## src/rtl/mbist_march_ctrl.sv

```systemverilog
// mbist_march_ctrl: March C- BIST controller issuing one op per clock to a memory with 1-cycle wdata skew and 2-cycle read latency
// Ports: clk, rst_n (async active-low); start/busy/done/fail run control and status;
// fail_addr/fail_elem/fail_data first-miscompare diagnostics; mem_write_read/mem_address/mem_wdata drive the memory, mem_rdata returns from it.
module mbist_march_ctrl #(
  parameter int DATA_WIDTH   = 8,
  parameter int ADDR_WIDTH   = 4,
  parameter int CAPACITY     = 15,
  parameter int STOP_ON_FAIL = 0
) (
  input  logic                  clk,
  input  logic                  rst_n,
  input  logic                  start,
  output logic                  busy,
  output logic                  done,
  output logic                  fail,
  output logic [ADDR_WIDTH-1:0] fail_addr,
  output logic [2:0]            fail_elem,
  output logic [DATA_WIDTH-1:0] fail_data,
  output logic                  mem_write_read,
  output logic [ADDR_WIDTH-1:0] mem_address,
  output logic [DATA_WIDTH-1:0] mem_wdata,
  input  logic [DATA_WIDTH-1:0] mem_rdata
);
  localparam logic [ADDR_WIDTH-1:0] CAP = ADDR_WIDTH'(CAPACITY);
  typedef enum logic [1:0] {IDLE, RUN, DRAIN, DONE} state_t;
  state_t state, state_nxt;
  // e/a/ph: position of the op to present at the next issuing edge
  logic [2:0] e, e_s;
  logic [ADDR_WIDTH-1:0] a, a_s;
  logic ph, ph_s;
  logic two, two_s, desc, end_addr, last_op, op_wr, op_dat, dat_s;
  logic accept, issue, miscmp, abort;
  logic cur_rd, cur_exp;
  logic [2:0] cur_elem;
  logic p0_v, p0_x, p1_v, p1_x;
  logic [ADDR_WIDTH-1:0] p0_a, p1_a;
  logic [2:0] p0_e, p1_e;
  always_comb begin
    two      = e != 3'd0 && e != 3'd5;
    desc     = e == 3'd3 || e == 3'd4;
    end_addr = desc ? a == '0 : a == CAP;
    last_op  = e == 3'd5 && end_addr;
    op_wr    = e == 3'd0 || (two && ph);
    // elements 1..4 alternate backgrounds; odd elements start with r0, even with r1
    op_dat   = two && (ph ^ ~e[0]);
    ph_s     = two && !ph;
    e_s      = (!ph_s && end_addr) ? (last_op ? 3'd0 : e + 3'd1) : e;
    a_s      = ph_s ? a : !end_addr ? (desc ? a - 1'b1 : a + 1'b1) : (e == 3'd2 || e == 3'd3) ? CAP : '0;
    two_s    = e_s != 3'd0 && e_s != 3'd5;
    // wdata leads by one op, so it carries the successor's data
    dat_s    = two_s && (ph_s ^ ~e_s[0]);
    miscmp   = p1_v && mem_rdata != {DATA_WIDTH{p1_x}};
    abort    = STOP_ON_FAIL != 0 && miscmp;
    accept   = start && (state == IDLE || state == DONE);
    issue    = (accept || state == RUN) && !abort;
    state_nxt = abort ? DONE
              : accept ? RUN
              : (state == RUN && last_op) ? DRAIN
              : (state == DRAIN && !cur_rd && !p0_v) ? DONE
              : state;
  end
  always_ff @(posedge clk or negedge rst_n) begin
    if (!rst_n) state <= IDLE;
    else state <= state_nxt;
  end
  always_ff @(posedge clk or negedge rst_n) begin
    if (!rst_n) begin
      e <= '0;
      a <= '0;
      ph <= 1'b0;
      mem_write_read <= 1'b0;
      mem_address <= '0;
      mem_wdata <= '0;
      cur_rd <= 1'b0;
      cur_exp <= 1'b0;
      cur_elem <= '0;
      p0_v <= 1'b0;
      p0_x <= 1'b0;
      p0_a <= '0;
      p0_e <= '0;
      p1_v <= 1'b0;
      p1_x <= 1'b0;
      p1_a <= '0;
      p1_e <= '0;
      busy <= 1'b0;
      done <= 1'b0;
      fail <= 1'b0;
      fail_addr <= '0;
      fail_elem <= '0;
      fail_data <= '0;
    end else begin
      e <= issue ? e_s : '0;
      a <= issue ? a_s : '0;
      ph <= issue && ph_s;
      mem_write_read <= issue && op_wr;
      mem_address <= issue ? a : '0;
      mem_wdata <= {DATA_WIDTH{issue && dat_s}};
      cur_rd <= issue && !op_wr;
      cur_exp <= op_dat;
      cur_elem <= e;
      // entries enter when the memory samples the read, so stage 1 lines up with rdata
      p0_v <= cur_rd && !abort;
      p0_x <= cur_exp;
      p0_a <= mem_address;
      p0_e <= cur_elem;
      p1_v <= p0_v && !abort;
      p1_x <= p0_x;
      p1_a <= p0_a;
      p1_e <= p0_e;
      busy <= state_nxt == RUN || state_nxt == DRAIN;
      done <= state_nxt == DONE;
      fail <= !accept && (fail || miscmp);
      if (accept) begin
        fail_addr <= '0;
        fail_elem <= '0;
        fail_data <= '0;
      end else if (miscmp && !fail) begin
        fail_addr <= p1_a;
        fail_elem <= p1_e;
        fail_data <= mem_rdata;
      end
    end
  end
endmodule

```

## config.mk

```make
export PLATFORM = asap7
export DESIGN_NAME = mbist_march_ctrl
export DESIGN_NICKNAME = d
export VERILOG_FILES = /design/src/rtl/mbist_march_ctrl.sv
export SDC_FILE = /design/constraint.sdc
export NUM_CORES = 1
export LEC_CHECK = 0
export ABC_AREA = 0
export BUFFER_PORTS_ARGS = -buffer_cell BUFx2_ASAP7_75t_R
export CAP_MARGIN = 20
export CORE_MARGIN = 1.2
export CORE_UTILIZATION = 37
export CORNER = TC
export DETAILED_ROUTE_END_ITERATION = 12
export HOLD_SLACK_MARGIN = 10.0
export PLACE_DENSITY = 0.59
export SLEW_MARGIN = 20
export SYNTH_ARGS = -nofsm -noshare
export SYNTH_HDL_FRONTEND = slang
export SYNTH_SLANG_ARGS = --single-unit
```

## constraint.sdc

```tcl
# times in ps, capacitances in fF
create_clock -name clk -period 355 [get_ports clk]
set_input_delay 0 -clock clk [delete_from_list [all_inputs] [get_ports clk]]
set_output_delay 0 -clock clk [all_outputs]
set_load 1 [all_outputs]
```

==> results_dict.tcl, run 1 <==
set metrics [dict create \
    final-max-slew-violation-count 0 \
    critical_path_cell_count 9 \
    floorplan.rows 38 \
    drt_iter0_drc 47 \
    critical_path.most_common_cell "AND2x2_ASAP7_75t_R" \
    synth_cells 270 \
    critical_path.endpoint_type "flip-flop" \
    post_synth_num_cell_types 33 \
    cts_tree "done" \
    cp.required_ps 401 \
    layout-drive-gt1-share_pct 35.3 \
    die-area_sq_um 167 \
    cell_at_the_root_of_the_clock_tree "BUFx2_ASAP7_75t_R" \
    timing.rr.end "a[2]$_DFFE_PN0P_" \
    warnings_synthesis 1 \
    worstPathCellList "BUFx3 > OR3x1 > AND2x2 > INVx1 > FAx1 > XNOR2x2 > AND2x2 > AOI211x1 > AO22x1" \
    irDropWorstVdd_uv 4020 \
    synth-seq-area-share_pct 52.8 \
    routed_wl_um 737 \
    worst_setup_path_start_kind "flip-flop" \
    reg2regPathDepth 9 \
    layout-area-overhead-vs-synth_pct 26.0 \
    power.density_nw_per_um2 13600 \
    detailed_place_hpwl_um 503 \
    floorplan.initialDensity_pct 38.2 \
    post_cts_repair_resize_count 0 \
    grt_start_max_net_pins 58 \
    post-layout-total-power_uw 701 \
    worst_setup_path_startpoint "e[2]$_DFF_PN0_" \
    via_count 2724 \
    async_flop_share_pct 100 \
    critical_path_arrival_ps 373 \
    wirelength_m2_um 286 \
    slowest_delay_ps 65 \
    cp_max_fo 14 \
    design_area_sq_um 51.5 \
    grt_pass1_wl_mm 1.22 \
    clock_tree.htree_level_count 3 \
    post_synth_most_frequent_cells "57 x DFFASRHQNx1_ASAP7_75t_R, 50 x INVx1_ASAP7_75t_R, 21 x AO21x1_ASAP7_75t_R, 18 x BUFx2_ASAP7_75t_R" \
    post-synth-top-count-cell "DFFASRHQNx1_ASAP7_75t_R" \
    timing.max_cap.violations 0 \
    yosys.area.top_type "DFFASRHQNx1_ASAP7_75t_R" \
    number_of_synthesized_register_bits 57 \
    first_global_vias 2643 \
    die_y_um 12.9 \
    route.detailed.drc 0 \
    timing.final.crit_share_pct 91.9 \
    area_share_of_the_largest_cell_type_after_synthesis_pct 52.8 \
    detail_route.vias_per_cell 5.66 \
    timing.setup.critical_path_class "reg -> reg" \
    route.detailed.wl_per_inst_um 1.53 \
    routed-wl-m4_um 42 \
    place_inst 428 \
    r2r_slack_ps 29 \
    finalHoldViolations 0 \
    design.final.nets 412 \
    clk-insertion-delay-late_ps 63 \
    clk_path_buf_depth 2 \
    diodes 0 \
    rsz0062_at_grt "false" \
    cpMaxStageDelayCell "DFFASRHQNx1_ASAP7_75t_R" \
    critical_path.n_buffers_inverters 2 \
    firstDrtPassIters 4 \
    horizontal_extent_of_the_die_um 12.9 \
    worst_case_clock_skew_ps 5.71 \
    hold_path.class "in -> reg" \
    clock_sink_count 57 \
    core_sq_um 107 \
    final_cells 481 \
    clock.fmax_mhz 3070 \
    report.final.setup_viol 0 \
    post-route-min-period_ps 326 \
    ioPinCount 42 \
    ant_nets 0 \
    synthesis.area_per_instance_sq_um 0.151 \
    slew_headroom_pct 68.1 \
    top_signal_layer_used "M5" \
    fin_tns_setup_ps 0 \
    global_route.usage.total_pct 5.63 \
    cellLeakagePower_nw 34.5 \
    netlist_top_cells_area "DFFASRHQNx1_ASAP7_75t_R 53%, INVx1_ASAP7_75t_R 5.3%, AO21x1_ASAP7_75t_R 4.5%" \
    worstReg2RegStart "e[2]$_DFF_PN0_" \
    synth_ff_type "DFFASRHQNx1_ASAP7_75t_R" \
    m3WireLength_um 383 \
    critical_path.endpoint "a[2]$_DFFE_PN0P_" \
    finalWeightedCongestion 0.504 \
    run_status "finished clean" \
    grt_remaining_overflow 0 \
    fillers 568 \
    port_buffers 41 \
    post_dp_cell_area_sq_um 47.2 \
    min_path_cells 6 \
    worst_path_dominant_cell_family "simple AND/OR/NAND/NOR gates" \
    tightest_slew_ps 102 \
    num_cts_buffers 9 \
    mappedNetlistArea_sq_um 40.9 \
    clkTransAtPathRegs_ps 37 \
]
-- per-stage QoR --
step | utilization (%) | setup WS [ps] | hold slack [ps]
2_1_floorplan | - | 35.1 | -21.2
3_3_place_gp | 44.1 | 43.2 | 37.8
3_5_place_dp | 44.1 | 36.8 | 38.4
4_1_cts | 47.4 | 29.2 | 13.1
5_1_grt | 48.2 | 16.5 | 11.9
6_report | 48.2 | 28.8 | 16.0
-- worst min path at each step --
stage | start | end | slack (ps)
5_1_grt | mem_rdata[5] | fail_data[5]$_DFFE_PN0P_ | 12
3_3_place_gp | start | busy$_DFF_PN0_ | 38
6_report | mem_rdata[5] | fail_data[5]$_DFFE_PN0P_ | 16
2_1_floorplan | rst_n | a[0]$_DFFE_PN0P_ | -21
4_1_cts | mem_rdata[4] | fail_data[4]$_DFFE_PN0P_ | 13
3_5_place_dp | start | busy$_DFF_PN0_ | 38
-- layer usage --
layer	vias up	track usage (%)
M6	0	0
M4	29	1.51
M5	0	2.27
M7	-	0
M2	1513	12.1
M1	1079	-
M3	103	11.6
-- layout by cell type (no fill, tap or decap), types with 2 or more instances in the layout --
cell type / count
OR3x1_ASAP7_75t_R: 9
OR4x1_ASAP7_75t_R: 5
AND4x1_ASAP7_75t_R: 9
BUFx2_ASAP7_75t_R: 84
TIEHIx1_ASAP7_75t_R: 57
INVx5_ASAP7_75t_R: 3
MAJx2_ASAP7_75t_R: 2
AND2x2_ASAP7_75t_R: 17
DFFASRHQNx1_ASAP7_75t_R: 57
XNOR2x2_ASAP7_75t_R: 2
OAI21x1_ASAP7_75t_R: 4
AO21x1_ASAP7_75t_R: 21
NAND3x1_ASAP7_75t_R: 2
AO31x2_ASAP7_75t_R: 2
OA211x2_ASAP7_75t_R: 7
INVx1_ASAP7_75t_R: 50
OR2x2_ASAP7_75t_R: 2
AOI21x1_ASAP7_75t_R: 7
AND3x1_ASAP7_75t_R: 17
NOR2x1_ASAP7_75t_R: 4
NAND2x1_ASAP7_75t_R: 7
INVx3_ASAP7_75t_R: 2
BUFx3_ASAP7_75t_R: 7
AOI211x1_ASAP7_75t_R: 10
OA21x2_ASAP7_75t_R: 4
INVx4_ASAP7_75t_R: 2
-- registers in the layout, indices dropped and copies added (netlist names), 2 cells and up --
name and count:
p1_e 3, e 3, fail_data 8, p0_e 3, p1_a 4, state 2
cur_elem 3, mem_address 4, fail_elem 3, fail_addr 4, p0_a 4, a 4
-- cell type report --
type | count | area (sq um) | area share, %
timing repair buffer | 85 | 6.66 | 12.9
sequential | 57 | 21.6 | 41.9
inverter | 52 | 2.32 | 4.50
multi-input combinational | 138 | 14.9 | 28.9
tap | 76 | 2.22 | 4.30
clock inverter | 7 | 0.671 | 1.30
tie | 57 | 2.49 | 4.84
clock buffer | 9 | 0.656 | 1.27
-- cell families after synthesis --
kind of cell,synth area share (%)
simple gates,16.9
compound gates,17.3
buf+inv,10.6
other cells,0.107
xor+xnor,1.18
flops,52.8
fa+ha+maj,1.14
-- worst register-to-register path, stage delays in order (launching register included) --
cell                     delay [ps]
DFFASRHQNx1_ASAP7_75t_R          65
BUFx3_ASAP7_75t_R                37
OR3x1_ASAP7_75t_R                35
AND2x2_ASAP7_75t_R               30
INVx1_ASAP7_75t_R                12
FAx1_ASAP7_75t_R                 25
XNOR2x2_ASAP7_75t_R              43
AND2x2_ASAP7_75t_R               21
AOI211x1_ASAP7_75t_R             15
AO22x1_ASAP7_75t_R               25
-- report_power, final --
group | internal (mW) | switching (mW)
Sequential | 0.251 | 0.0393
Clock | 0.0366 | 0.0840
Combinational | 0.150 | 0.141
Total | 0.437 | 0.264
-- timing repair --
action / in CTS / in global routing
hold buffers: 30 / 4
endpoints found under the hold margin: 85 / 26
setup buffers: 0 / 0
Note: power is estimated with default switching activity, not from simulation.
==> inputs of run 2 (changes only) <==
- GPL_TIMING_DRIVEN: unset -> 0
- clock period: 355 -> 370 ps (I/O delays scaled with it)
==> results_dict.tcl, run 2 (synthesis results as in run 1) <==
set metrics [dict create \
    run_status "finished clean" \
    busiest_layer "M3" \
    cts_tree "done" \
    post-route-min-period_ps 348 \
    worst_setup_path_startpoint "e[1]$_DFF_PN0_" \
    most-common-layout-cells "101 x BUFx2_ASAP7_75t_R, 57 x DFFASRHQNx1_ASAP7_75t_R, 57 x TIEHIx1_ASAP7_75t_R" \
    grt.m3_usage_pct 11.2 \
    grt_remaining_overflow 0 \
    post_dp_cell_area_sq_um 48.5 \
    hold_path.class "in -> reg" \
    ioPinCount 42 \
    cpMaxStageDelayCell "DFFASRHQNx1_ASAP7_75t_R" \
    report.final.setup_viol 0 \
    slew_headroom_pct 68.6 \
    gr-usage-m4_pct 1.87 \
    timing.rr.end "a[2]$_DFFE_PN0P_" \
    layout-drive-gt1-share_pct 37.0 \
    clock_sink_count 57 \
    design_area_sq_um 52.6 \
    cellLeakagePower_nw 36.4 \
    firstDrtPassIters 2 \
    slowest_delay_ps 58 \
    worstReg2RegStart "e[1]$_DFF_PN0_" \
    routed_wl_um 711 \
    drt_iter0_drc 69 \
    worstPathCellList "BUFx2 > INVx3 > OR3x1 > AND2x2 > INVx1 > FAx1 > XNOR2x2 > AND2x2 > AOI211x1 > AO22x1" \
    power.density_nw_per_um2 13100 \
    cp.required_ps 414 \
    global_route.usage.total_pct 5.44 \
    detailed_place_hpwl_um 497 \
    cp_max_fo 10 \
    route.detailed.drc 0 \
    reg2regPathDepth 10 \
    die_y_um 12.9 \
    critical_path_arrival_ps 392 \
    layout-area-overhead-vs-synth_pct 28.7 \
    finalHoldViolations 0 \
    critical_path.most_common_cell "AND2x2_ASAP7_75t_R" \
    clock.fmax_mhz 2870 \
    clkTransAtPathRegs_ps 30 \
    first_global_vias 2557 \
    timing.max_cap.violations 0 \
    irDropWorstVdd_uv 4190 \
    route.detailed.wl_per_inst_um 1.45 \
    diodes 0 \
    mostFrequentLayoutCell "BUFx2_ASAP7_75t_R" \
    timing.final.crit_share_pct 94.1 \
    clk-insertion-delay-late_ps 62 \
    port_buffers 40 \
    fin_tns_setup_ps 0 \
    horizontal_extent_of_the_die_um 12.9 \
    rsz0062_at_grt "false" \
    r2r_slack_ps 22 \
    tightest_slew_ps 100 \
    grt_pass1_wl_mm 1.16 \
    largest_reg_flops 8 \
    floorplan.rows 38 \
    die-area_sq_um 167 \
    worst_setup_path_start_kind "flip-flop" \
    num_cts_buffers 9 \
    detail_route.vias_per_cell 5.71 \
    critical_path.endpoint_type "flip-flop" \
    design.final.nets 424 \
    cell_at_the_root_of_the_clock_tree "BUFx2_ASAP7_75t_R" \
    critical_path.endpoint "a[2]$_DFFE_PN0P_" \
    final-max-slew-violation-count 0 \
    global_route_m2_usage_pct 11.2 \
    finalWeightedCongestion 0.503 \
    core_sq_um 107 \
    timing.setup.critical_path_class "reg -> reg" \
    register_with_the_most_flip_flops "fail_data" \
    worst_case_clock_skew_ps 6.51 \
    ant_nets 0 \
    clock_tree.htree_level_count 3 \
    via_count 2809 \
    grt_start_max_net_pins 58 \
    clk_path_buf_depth 2 \
    floorplan.initialDensity_pct 38.2 \
]
## run 2: power by group
| group | total, mW | switching, mW | internal [mW] |
|---|---|---|---|
| clock network | 0.112 | 0.0685 | 0.0433 |
| registers | 0.268 | 0.0274 | 0.241 |
| logic | 0.309 | 0.148 | 0.161 |
| total | 0.689 | 0.243 | 0.446 |
## run 2: worst max-delay path, delay by kind of cell, from the launching register on
family,cells,cell delay [ps]
AOI/OAI and AO/OA,2,40
xor gates and xnor gates,1,43
adders and majority gates,1,24
buffers and inverters,3,77
DFF,1,58
and+or+nand+nor,3,87
## run 2: worst min path at each step
stage	start	endpoint	slack (ps)	depth (start not counted)
global route	mem_rdata[1]	fail_data[1]$_DFFE_PN0P_	14	6
floorplan	rst_n	a[0]$_DFFE_PN0P_	-21	0
CTS	mem_rdata[5]	fail_data[5]$_DFFE_PN0P_	15	6
finish	mem_rdata[2]	fail_data[2]$_DFFE_PN0P_	20	5
global placement	mem_rdata[2]	fail_data[2]$_DFFE_PN0P_	38	2
detailed placement	mem_rdata[2]	fail_data[2]$_DFFE_PN0P_	38	2
## run 2: cell type report
type,count,area [sq um]
well taps,76,2.22
clock buffers,11,0.933
inverters,52,2.32
multi-input cells,138,14.9
tie cells,57,2.49
fillers,586,54.3
clock inverters,4,0.335
plain buffers,22,2.01
repair buffers,75,5.79
flip-flops and latches,57,21.6
## run 2: per-stage QoR
stage / std cells / power (mW) / setup WS [ps] / hold slack, ps / utilization (%)
after floorplan: 326 / 0.506 / 50.1 / -21.2 / -
after global placement: 442 / 0.573 / 27.5 / 38.3 / 45.3
after detailed placement: 442 / 0.576 / 26.5 / 38.3 / 45.3
after CTS: 487 / 0.694 / 21.7 / 15.4 / 48.6
after global routing: 492 / 0.721 / 8.35 / 14.2 / 49.2
final: 492 / 0.689 / 21.9 / 20.3 / 49.2
## run 2: what timing repair did
item                                    CTS  global route
gates resized for setup                   0             0
endpoints found under the setup margin    0             0
hold endpoints to repair                 80            22
hold buffers                             30             3
setup buffers                             0             0
## run 2: metal layers
metal,wire length [um],vias to the layer above
M2,264,1566
M1,-,1102
M4,52,36
M5,28,0
M6,0,0
M3,365,105
M7,0,-
==> inputs of run 3 (changes only) <==
- ABC_AREA: 0 -> 1
==> results_dict.tcl, run 3 <==
set metrics [dict create \
    synth_cells 261 \
    tightest_slew_ps 205 \
    r2r_slack_ps 64 \
    clock.fmax_mhz 3270 \
    slew_headroom_pct 36.0 \
    via_count 2511 \
    ant_nets 0 \
    fillers 556 \
    detailedPlace.worstSlack_ps 63.9 \
    grt_remaining_overflow 0 \
    report.final.setup_viol 0 \
    grt_pass1_wl_mm 1.09 \
    reg2regPathDepth 8 \
    critical_path.most_common_cell "BUFx2_ASAP7_75t_R" \
    first_global_vias 2438 \
    floorplan.rows 37 \
    clk_path_buf_depth 2 \
    horizontal_extent_of_the_die_um 12.6 \
    area_share_of_the_largest_cell_type_after_synthesis_pct 56.2 \
    clkTransAtPathRegs_ps 28 \
    post-route-min-period_ps 306 \
    worstReg2RegStart "state[1]$_DFF_PN0_" \
    layout_setup_ws_ps 64.0 \
    post_cts.repair.setup_buffers 0 \
    mappedNetlistArea_sq_um 38.5 \
    fin_tns_setup_ps 0 \
    routed_wl_um 640 \
    design.final.nets 422 \
    slowest_delay_ps 64 \
    clock_tree.htree_level_count 3 \
    drt_iter0_drc 49 \
    post-layout-total-power_uw 298 \
    finalHoldViolations 0 \
    ioPinCount 42 \
    register_with_the_most_flip_flops "fail_data" \
    worst_path_dominant_cell_family "buffers and inverters" \
    power.density_nw_per_um2 5870 \
    synth-seq-area-share_pct 56.2 \
    async_flop_share_pct 100 \
    core_sq_um 101 \
    cell_at_the_root_of_the_clock_tree "BUFx2_ASAP7_75t_R" \
    critical_path.endpoint "fail_data[7]$_DFFE_PN0P_" \
    critical_path_cell_count 8 \
    irDropWorstVdd_uv 2160 \
    critical_path_arrival_ps 349 \
    timing.max_cap.violations 0 \
    die-area_sq_um 159 \
    floorplan.initialDensity_pct 37.9 \
    route.detailed.drc 0 \
    critical_path.n_buffers_inverters 4 \
    firstDrtPassIters 4 \
    diodes 0 \
    worstPathCellList "INVx1 > AO21x1 > NOR2x1 > OR4x1 > BUFx3 > BUFx2 > OAI21x1 > BUFx2" \
    post_synth_num_cell_types 27 \
    worst_case_clock_skew_ps 4.95 \
    mostFrequentLayoutCell "BUFx2_ASAP7_75t_R" \
    grt_start_max_net_pins 48 \
    port_buffers 41 \
    timing.final.crit_share_pct 82.7 \
    rsz0062_at_grt "false" \
    warnings_synthesis 1 \
    synth_ff_type "DFFASRHQNx1_ASAP7_75t_R" \
    timing.setup.critical_path_class "reg -> reg" \
    post-synth-top-count-cell "INVx1_ASAP7_75t_R" \
    cts_tree "done" \
    cp_max_fo 10 \
    netlist_top_cells_area "DFFASRHQNx1_ASAP7_75t_R 56%, OAI21x1_ASAP7_75t_R 8.5%, INVx1_ASAP7_75t_R 7.4%" \
    cpMaxStageDelayCell "DFFASRHQNx1_ASAP7_75t_R" \
    yosys.area.top_type "DFFASRHQNx1_ASAP7_75t_R" \
    cp.required_ps 413 \
    largest_reg_flops 8 \
    number_of_synthesized_register_bits 57 \
    synthesis.area_per_instance_sq_um 0.147 \
    hold_path.class "in -> async" \
    clock_sink_count 57 \
    die_y_um 12.6 \
    global_route.usage.total_pct 5.22 \
    num_cts_buffers 9 \
    most-common-layout-cells "102 x BUFx2_ASAP7_75t_R, 65 x INVx1_ASAP7_75t_R, 57 x DFFASRHQNx1_ASAP7_75t_R, 57 x TIEHIx1_ASAP7_75t_R, 28 x OAI21x1_ASAP7_75t_R" \
    clk-insertion-delay-late_ps 61 \
    finalWeightedCongestion 0.501 \
    final-max-slew-violation-count 0 \
    post_synth_most_frequent_cells "65 x INVx1_ASAP7_75t_R, 57 x DFFASRHQNx1_ASAP7_75t_R, 28 x OAI21x1_ASAP7_75t_R, 27 x NAND2x1_ASAP7_75t_R, 19 x NOR2x1_ASAP7_75t_R" \
    detailed_place_hpwl_um 429 \
    layout-area-overhead-vs-synth_pct 31.7 \
    layout-drive-gt1-share_pct 32.8 \
    timing.rr.end "fail_data[7]$_DFFE_PN0P_" \
    worst_setup_path_start_kind "flip-flop" \
    cellLeakagePower_nw 40.2 \
    detail_route.vias_per_cell 5.13 \
    route.detailed.wl_per_inst_um 1.31 \
    critical_path.endpoint_type "flip-flop" \
    finish.utilization_pct 50.0 \
    worst_setup_path_startpoint "state[1]$_DFF_PN0_" \
    run_status "finished clean" \
]
run 3: cell count changes after synthesis, moves of 11 or more:
cell,before,now
OAI21x1_ASAP7_75t_R,4,28
NAND2x1_ASAP7_75t_R,7,27
AO21x1_ASAP7_75t_R,21,5
INVx1_ASAP7_75t_R,50,65
NOR2x1_ASAP7_75t_R,4,19
AND3x1_ASAP7_75t_R,17,4
AND2x2_ASAP7_75t_R,17,6
run 3: layout make-up:
| type | count | area, sq um | area share (%) |
|---|---|---|---|
| sequential | 57 | 21.6 | 42.6 |
| multi-input combinational | 121 | 12.5 | 24.6 |
| timing repair buffer | 82 | 5.98 | 11.8 |
| inverter | 68 | 3.08 | 6.07 |
| tie | 57 | 2.49 | 4.92 |
| tap | 74 | 2.16 | 4.26 |
| clock buffer | 15 | 1.53 | 3.02 |
| buffer | 14 | 1.27 | 2.50 |
| clock inverter | 1 | 0.0729 | 0.144 |
run 3: worst min-delay path by stage:
stage / endpoint / slack, ps / depth (start not counted)
after floorplan: a[0]$_DFFE_PN0P_ / -21 / 0
after detailed placement: fail_data[5]$_DFFE_PN0P_ / 27 / 3
final: cur_exp$_DFF_PN0_ / 18 / 6
after global routing: mem_write_read$_DFF_PN0_ / 16 / 6
after global placement: fail_data[4]$_DFFE_PN0P_ / 27 / 3
after CTS: busy$_DFF_PN0_ / 11 / 6
run 3: metrics by stage:
stage,hold WS (ps),cells,instance area [sq um]
floorplan,-21.2,317,40.9
global placement,27.2,432,46.1
detailed placement,27.1,432,46.1
CTS,10.9,488,50.6
global route,16.1,489,50.7
finish,17.8,489,50.7
run 3: worst reg2reg max path, stage by stage, from the launching register on:
cell and delay (ps):
DFFASRHQNx1_ASAP7_75t_R 64, INVx1_ASAP7_75t_R 28, AO21x1_ASAP7_75t_R 30, NOR2x1_ASAP7_75t_R 20, OR4x1_ASAP7_75t_R 41, BUFx3_ASAP7_75t_R 26, BUFx2_ASAP7_75t_R 40, OAI21x1_ASAP7_75t_R 19
BUFx2_ASAP7_75t_R 20
run 3: routing by layer:
metal	track usage [%]	wire length, um	share of wire (%)
M5	2.53	24	3.8
M7	0	0	0
M6	0	0	0
M2	10.9	254	40
M3	10.8	334	52
M4	1.33	26	4.1
run 3: kinds of logic after synthesis:
family	share of synthesized area, %
buffers and inverters	11.3
AND/OR/NAND/NOR	15.5
flip-flops	56.2
AO/OA/AOI/OAI	14.8
XOR/XNOR	1.67
adder cells (fa/ha/maj)	0.531
other	0.114
run 3: timing repair:
item | in CTS | in global routing
hold buffers | 40 | 1
hold endpoints to repair | 67 | 1
resized for setup | 0 | 0
run 3: power by group:
group	internal (mW)	total (mW)	switching (mW)
logic	0.0103	0.0252	0.0149
clock network	0.0686	0.132	0.0636
registers	0.140	0.140	0.000397
